## config.mk

```make
export PLATFORM = asap7
export DESIGN_NAME = sync_fifo_stat
export DESIGN_NICKNAME = d
export VERILOG_FILES = /design/src/rtl/sync_fifo_stat.sv
export SDC_FILE = /design/constraint.sdc
export NUM_CORES = 1
export LEC_CHECK = 0
export BUFFER_PORTS_ARGS = -buffer_cell BUFx2_ASAP7_75t_R
export CORE_MARGIN = 3
export CORE_UTILIZATION = 30
export CORNER = BC
export DETAILED_ROUTE_END_ITERATION = 8
export GPL_ROUTABILITY_DRIVEN = 0
export PLACE_DENSITY_LB_ADDON = 0.25
export SETUP_SLACK_MARGIN = 20.0
export SLEW_MARGIN = 5
export SYNTH_ARGS = -nofsm -noshare
export SYNTH_HDL_FRONTEND = slang
export SYNTH_SLANG_ARGS = --single-unit
```

## constraint.sdc

```tcl
# times in ps, capacitances in fF
create_clock -name clk -period 370 [get_ports clk]
set_clock_uncertainty 5 [all_clocks]
set_input_delay 37 -clock clk [delete_from_list [all_inputs] [get_ports clk]]
set_output_delay 37 -clock clk [all_outputs]
set_load 5 [all_outputs]
```

## src/rtl/sync_fifo_stat.sv

```systemverilog
// sync_fifo_stat: single-clock FIFO with occupancy count, watermarks and sticky error flags
//
// Ports:
//    clk          rising-edge clock
//    rst          asynchronous active-low reset
//    w_en         write request; accepted when not full
//    data_in      write data
//    r_en         read request (pop/acknowledge in FWFT mode); accepted when not empty
//    clr_err      synchronous clear of overflow/underflow (a new error in the same cycle wins)
//    data_out     read data
//    full/empty   count == DEPTH / count == 0
//    almost_full  count >= AF_LEVEL
//    almost_empty count <= AE_LEVEL
//    count        occupancy 0..DEPTH
//    overflow     sticky: write attempted while full
//    underflow    sticky: read attempted while empty
//
// Define SYNC_FIFO_FWFT_EN for first-word-fall-through reads; otherwise data_out is registered.
module sync_fifo_stat #(
   parameter int DATA_WIDTH = 8,
   parameter int ADDR_WIDTH = 3,
   parameter int AF_LEVEL   = 6,
   parameter int AE_LEVEL   = 2
) (
   input  logic                  clk,
   input  logic                  rst,
   input  logic                  w_en,
   input  logic [DATA_WIDTH-1:0] data_in,
   input  logic                  r_en,
   input  logic                  clr_err,
   output logic [DATA_WIDTH-1:0] data_out,
   output logic                  full,
   output logic                  empty,
   output logic                  almost_full,
   output logic                  almost_empty,
   output logic [ADDR_WIDTH:0]   count,
   output logic                  overflow,
   output logic                  underflow
);
   localparam int              DEPTH = 2 ** ADDR_WIDTH;
   localparam logic [ADDR_WIDTH:0] DEPTH_C = (ADDR_WIDTH + 1)'(DEPTH);
   localparam logic [ADDR_WIDTH:0] AF_C    = (ADDR_WIDTH + 1)'(AF_LEVEL);
   localparam logic [ADDR_WIDTH:0] AE_C    = (ADDR_WIDTH + 1)'(AE_LEVEL);
   localparam logic [ADDR_WIDTH:0] ONE     = (ADDR_WIDTH + 1)'(1);
   logic [DATA_WIDTH-1:0] mem_q [DEPTH];
   logic [ADDR_WIDTH:0]   wptr_q, wptr_d, rptr_q, rptr_d;
   logic                  ovf_q, ovf_d, unf_q, unf_d, wr_acc, rd_acc;
   // pointer difference is modulo 2**(ADDR_WIDTH+1), so the wrap bit disambiguates full from empty
   assign count        = wptr_q - rptr_q;
   assign full         = count == DEPTH_C;
   assign empty        = count == '0;
   assign almost_full  = count >= AF_C;
   assign almost_empty = count <= AE_C;
   assign overflow     = ovf_q;
   assign underflow    = unf_q;
   assign wr_acc       = w_en && !full;
   assign rd_acc       = r_en && !empty;
   always_comb begin
      wptr_d = wr_acc ? wptr_q + ONE : wptr_q;
      rptr_d = rd_acc ? rptr_q + ONE : rptr_q;
      ovf_d  = (w_en && full) || (ovf_q && !clr_err);
      unf_d  = (r_en && empty) || (unf_q && !clr_err);
   end
   always_ff @(posedge clk or negedge rst) begin
      if (!rst) begin
         wptr_q <= '0;
         rptr_q <= '0;
         ovf_q  <= 1'b0;
         unf_q  <= 1'b0;
      end else begin
         wptr_q <= wptr_d;
         rptr_q <= rptr_d;
         ovf_q  <= ovf_d;
         unf_q  <= unf_d;
      end
   end
   always_ff @(posedge clk) begin
      if (wr_acc) mem_q[wptr_q[ADDR_WIDTH-1:0]] <= data_in;
   end
`ifdef SYNC_FIFO_FWFT_EN
   // head word shown whenever non-empty; forced to zero while empty so reset shows zero
   assign data_out = empty ? '0 : mem_q[rptr_q[ADDR_WIDTH-1:0]];
`else
   logic [DATA_WIDTH-1:0] dout_q;
   always_ff @(posedge clk or negedge rst) begin
      if (!rst) dout_q <= '0;
      else if (rd_acc) dout_q <= mem_q[rptr_q[ADDR_WIDTH-1:0]];
   end
   assign data_out = dout_q;
`endif
endmodule

```

==> qor.txt, run 1 <==
WL final = 1370 um
n_diodes = 0
crit share post-route = 90.7%
crit-path max cell delay = 50 ps
Slowest cell on crit path = DFFASRHQNx1
clk sinks = 82
CTS tree = done
Top FF cell, synth = DFFHQNx1
largest net degree at the start of global routing = 33
Max rail drop VDD = 5420 uV
leading cell type in the layout, fill and taps excluded = DFFHQNx1
Core ar. = 194 um^2
Hold Vio Cnt, Final = 0
post-synthesis adder-cell area fraction = 0.339%
arrival time worst endpoint = 294 ps
Row Count = 51
critical path class = reg -> out
I/O Buffers = 30
first-pass GRT wire length = 2090 um
Starting Density = 31.0%
status = complete, no violations
layout cell share with drive strength beyond 1 = 36.5%
footprint of the multi-input gates = 29.4 um^2
asr flop ratio synth = 22.0%
max-slew violations = 0
Simple-Gate Fraction of Synth Area = 19.1%
Post-Syn Area = 60.2 um^2
global route total overflow = 0
Compound-Gate Fraction of Synth Area = 26.0%
Worst EP required = 328 ps
# H-tree levels = 3
Pwr Density = 33600 mW/mm^2
fin util = 34.6%
CP top delay family = simple AND/OR/NAND/NOR gates
Final Net Count = 500
first drt pass iteration count = 4
fillers = 915
Worst setup EP type = output pin
Worst Setup Start Kind = register
YS warnings = 1
Synth Register Bits = 82
Slew @ Worst Pin = 87.0 ps
clock buffer depth = 2
root buffer cell = BUFx4
CTS Buf Count = 9
Vias = 4197
WL per Instance = 2.31 um
Worst Hold Class = in -> reg
post-route cell area = 67.1 um^2
Chip Width = 20.2 um
crit-path cells = INVx3 -> FAx1 -> XNOR2x1 -> XNOR2x2 -> NOR3x2 -> AND3x4 -> BUFx2
Cells after Synth = 441
vias in the first global route = 3671
num ports = 31
TNS Setup = 0 ps
slew margin rel. = 72.8%
most frequent cells in the layout = DFFHQNx1, INVx1, NAND2x1, BUFx2, OA211x2
die height = 20.2 um
highest clock rate = 2980 MHz
Distinct cells, synth = 39
Avg Cell Area, Syn = 0.137 um^2
RSZ-0062 raised after global routing = false
worst-path fanout max = 16
Leak = 36.9 nW
gr usage total = 4.08%
post-synthesis sequential area ratio = 42.3%
DR vias/cell = 7.08
final period demand of the worst path = 336 ps
dpl hpwl = 941 um
clock-pin slew on the worst setup and hold paths = 19 ps
post-synthesis xor/xnor area fraction = 3.25%
Post-Place Cell Area = 64.2 um^2
Register Area = 25.5 um^2
max-capacitance violation count = 0
final setup fails = 0
Routed Antenna Nets = 0
CP Buf/Inv Count = 2
main combinational cell family by area after synthesis = compound AO/OA/AOI/OAI gates
die area = 407 um^2
drt first-iter violations = 107
DR DRC count = 0
Worst-Skew Late Latency = 48 ps
synthesis-to-finish area growth = 11.5%
cell type report:
cell class / instances / share of cell area (%)
Sequential cell: 82 / 38.0
Tap cell: 102 / 4.43
Clock buffer: 14 / 2.78
Multi-Input combinational cell: 266 / 43.8
Inverter: 62 / 4.19
Clock inverter: 2 / 0.282
Tie cell: 18 / 1.17
Timing Repair Buffer: 47 / 5.35
worst reg2reg max path, stage delays in order (launching register included):
cell and delay (ps):
DFFASRHQNx1 50, INVx3 23, FAx1 32, XNOR2x1 20, XNOR2x2 31, NOR3x2 23
AND3x4 37, NOR2x2 42, AO32x1 35
path summary, 6_finish.rpt:
path	slack, ps	from	endpoint	cells past startpoint
max in group asynchronous	312	rst	rptr_q[0]	4
worst max-delay path	34	rptr_q[1]	full	7
worst min-delay path	4	data_in[5]	mem_q[3][5]	2
worst max register to register	64	rptr_q[1]	mem_q[5][2]	8
worst min register to register	31	mem_q[5][0]	mem_q[5][0]	1
min in group asynchronous	7	rst	data_out[6]	3
synthesized netlist by cell type, types with 6 or more instances:
master | n | share of area [%]
OR4x1 | 6 | 1.0
DFFHQNx1 | 64 | 31
DFFASRHQNx1 | 18 | 11
BUFx2 | 21 | 2.5
XNOR2x2 | 6 | 1.6
OR3x1 | 25 | 3.6
AOI21x1 | 16 | 3.1
AO31x2 | 7 | 2.7
AND2x2 | 21 | 3.1
INVx1 | 59 | 4.3
OA21x2 | 31 | 5.3
AO32x1 | 32 | 6.2
NAND2x1 | 57 | 8.3
OA211x2 | 33 | 6.4
metrics by stage:
stage,std cells,hold WS [ps],power [mW],worst slack (ps)
floorplan,458,15.1,1.85,56.0
global placement,568,31.0,2.00,55.6
detailed placement,568,30.8,2.01,50.0
CTS,591,0.129,2.26,22.5
global route,593,0.611,2.33,21.4
finish,593,3.89,2.25,34.2
layer usage:
| layer | vias to the layer above | wire (um) | track usage, % |
|---|---|---|---|
| M6 | 0 | 0 | 0 |
| M2 | 2326 | 563 | 9.15 |
| M3 | 241 | 658 | 8.02 |
| M5 | 0 | 56 | 1.76 |
| M7 | - | 0 | 0 |
| M4 | 37 | 93 | 0.910 |
| M1 | 1593 | - | - |
where the power goes:
| part | internal (mW) | switching, mW | total [mW] |
|---|---|---|---|
| logic | 0.573 | 0.702 | 1.28 |
| registers | 0.615 | 0.110 | 0.725 |
| clock network | 0.132 | 0.119 | 0.251 |
| total | 1.32 | 0.931 | 2.25 |
state kept, by name (all words and copies together), names as in the netlist:
signal,flops
mem_q,64
data_out,8
rptr_q,4
wptr_q,4
overflow,1
underflow,1
cells by family (layout without fill, tap and decap cells):
family          count (synthesis)  in the layout
fa+ha+maj                       1              1
simple gates                  124            124
flops                          82             82
buf+inv                        92            125
other cells                     1             18
compound gates                129            129
xor+xnor                       12             12
what timing repair did:
item                                    4_1_cts  5_1_grt
resized for setup                             3        1
setup buffers                                 1        0
gates cloned                                  0        0
pin swaps                                     0        0
hold endpoints to repair                     20        2
hold buffers                                  6        2
endpoints found under the setup margin        1        1
(Power assumes the default switching activity.)
==> run 2, diff against run 1 <==
--- a/config.mk
+++ b/config.mk
@@ -8,5 +8,5 @@
 export BUFFER_PORTS_ARGS = -buffer_cell BUFx2_ASAP7_75t_R
 export CORE_MARGIN = 3
-export CORE_UTILIZATION = 30
+export CORE_UTILIZATION = 40
 export CORNER = BC
 export DETAILED_ROUTE_END_ITERATION = 8
--- a/constraint.sdc
+++ b/constraint.sdc
@@ -4,3 +4,3 @@
 set_input_delay 37 -clock clk [delete_from_list [all_inputs] [get_ports clk]]
 set_output_delay 37 -clock clk [all_outputs]
-set_load 5 [all_outputs]
+set_load 10 [all_outputs]
==> qor.txt, run 2 (synthesized netlist as in run 1, its figures left out) <==
status = complete, no violations
largest net degree at the start of global routing = 47 (+42%)
Starting Density = 41.5% (+11 points)
DR vias/cell = 7.14 (+0.81%)
DR DRC count = 0 (unchanged)
M4 WL post-DR = 130 um (+40%)
Worst Setup EP = full
CTS Buf Count = 9 (unchanged)
synthesis-to-finish area growth = 11.2%
die height = 18.3 um (-9.4%)
final setup fails = 0 (unchanged)
first drt pass iteration count = 4 (unchanged)
worst-path fanout max = 19 (+3)
dpl hpwl = 893 um (-5.1%)
RSZ-0062 raised after global routing = false
I/O Buffers = 30 (unchanged)
cell count after placement = 553 (-2.6%)
Critical path origin = rptr_q[0]
critical path class = reg -> out
reg2reg setup slack = 45 ps (-19 ps)
CTS tree = done
slew margin rel. = 67.0% (-5.8 points)
drt first-iter violations = 123 (+15%)
Slew @ Worst Pin = 106 ps (+18.6 ps)
FF-to-FF path depth = 10 (+2)
Core ar. = 145 um^2 (-25%)
crit share post-route = 91.9% (+1.2 points)
highest clock rate = 2940 MHz (-1.3%)
max-slew violations = 0 (unchanged)
dpl ws = 40.0 ps (-10.0 ps)
reg2reg end = mem_q[5][1]
first-pass GRT wire length = 2040 um (-2.2%)
clock-pin slew on the worst setup and hold paths = 19 ps (about the same)
Routed M2 length = 527 um (-6.4%)
Hold Vio Cnt, Final = 0 (unchanged)
Worst EP required = 328 ps (about the same)
leading cell type in the layout, fill and taps excluded = DFFHQNx1
M3 routed WL = 629 um (-4.4%)
clk sinks = 82 (unchanged)
WL per Instance = 2.26 um (-2.1%)
n_diodes = 0 (unchanged)
root buffer cell = BUFx4
Worst-Skew Late Latency = 49 ps (about the same)
Row Count = 44 (-14%)
fillers = 768 (-16%)
final period demand of the worst path = 340 ps (+4.45 ps)
Routed Antenna Nets = 0 (unchanged)
Worst Setup Start Kind = register
clock buffer depth = 2 (unchanged)
Final Net Count = 506 (+1.2%)
R2R Path Start = rptr_q[0]
arrival time worst endpoint = 298 ps (+4 ps)
Setup WS post-layout = 29.8 ps (-4.45 ps)
WL final = 1320 um (-3.4%)
# H-tree levels = 3 (unchanged)
num ports = 31 (unchanged)
fin cells = 585 (-1.3%)
max-capacitance violation count = 0 (unchanged)
layout cell share with drive strength beyond 1 = 37.6% (+1.2 points)
gr usage total = 4.80% (+0.71 points)
max reg flops = 64 (unchanged)
most frequent cells in the layout = DFFHQNx1, INVx1, NAND2x1, BUFx2, OA211x2
vias in the first global route = 3685 (+0.38%)
Vias = 4174 (-0.55%)
die area = 334 um^2 (-18%)
Worst Hold Class = in -> reg
global route total overflow = 0 (unchanged)
Worst setup EP type = output pin
Chip Width = 18.3 um (-9.4%)
run 2: cell count changes in the layout (fill, tap and decap cells not counted), sizes merged:
cell / change
BUF: +3
INV: +3
run 2: routing by layer:
layer,track usage [%],vias to the layer above,part of all wire [%]
M6,0,0,0
M1,-,1607,-
M4,1.81,34,9.8
M2,10.8,2290,40
M3,9.18,243,48
M5,1.45,0,2.7
M7,0,-,0
run 2: worst min-delay path by stage:
stage,endpoint,slack (ps),depth (start not counted),start
after floorplan,data_out[0],15,0,rst
after CTS,mem_q[2][1],0.5,2,data_in[1]
after global routing,mem_q[3][2],0.1,2,data_in[2]
after global placement,mem_q[5][0],30,1,mem_q[5][0]
after detailed placement,mem_q[5][0],31,1,mem_q[5][0]
final,mem_q[3][2],3,2,data_in[2]
run 2: per-stage QoR:
stage / hold WS, ps / utilization (%) / area (um^2) / TNS (ps)
floorplan: 15.1 / - / 61.3 / -7.77
global placement: 30.3 / 44.0 / 63.8 / 0
detailed placement: 31.0 / 44.0 / 63.8 / 0
CTS: 0.467 / 45.7 / 66.3 / 0
global route: 0.108 / 46.2 / 67.0 / 0
finish: 2.69 / 46.2 / 67.0 / 0
run 2: cell type report:
type | count | area [um^2] | share of cell area (%)
Clock buffer | 11 | 1.27 | 1.89
Clock inverter | 5 | 0.437 | 0.653
Inverter | 62 | 2.83 | 4.22
Multi-Input combinational cell | 266 | 29.5 | 44.0
Sequential cell | 82 | 25.5 | 38.1
Tap cell | 88 | 2.57 | 3.83
Tie cell | 18 | 0.787 | 1.18
Timing Repair Buffer | 53 | 4.13 | 6.16
run 2: worst max-delay path: stages, from the launching register on:
cell and delay, ps:
DFFASRHQNx1 50, INVx3 20, AND2x4 22, FAx1 21, XNOR2x1 21, XNOR2x2 35
NOR3x2 22, AND3x4 27, BUFx3 22
run 2: timing repair:
action                                  CTS  global route
endpoints found under the setup margin    2             2
gates resized for setup                   4             0
hold buffers                              9             2
pin swaps                                 0             1
setup buffers                             0             5
hold endpoints to repair                 23             2
Power of run 2 is not shown: default switching activity piles up to over one toggle a cycle in this logic, so the estimate is an artifact.
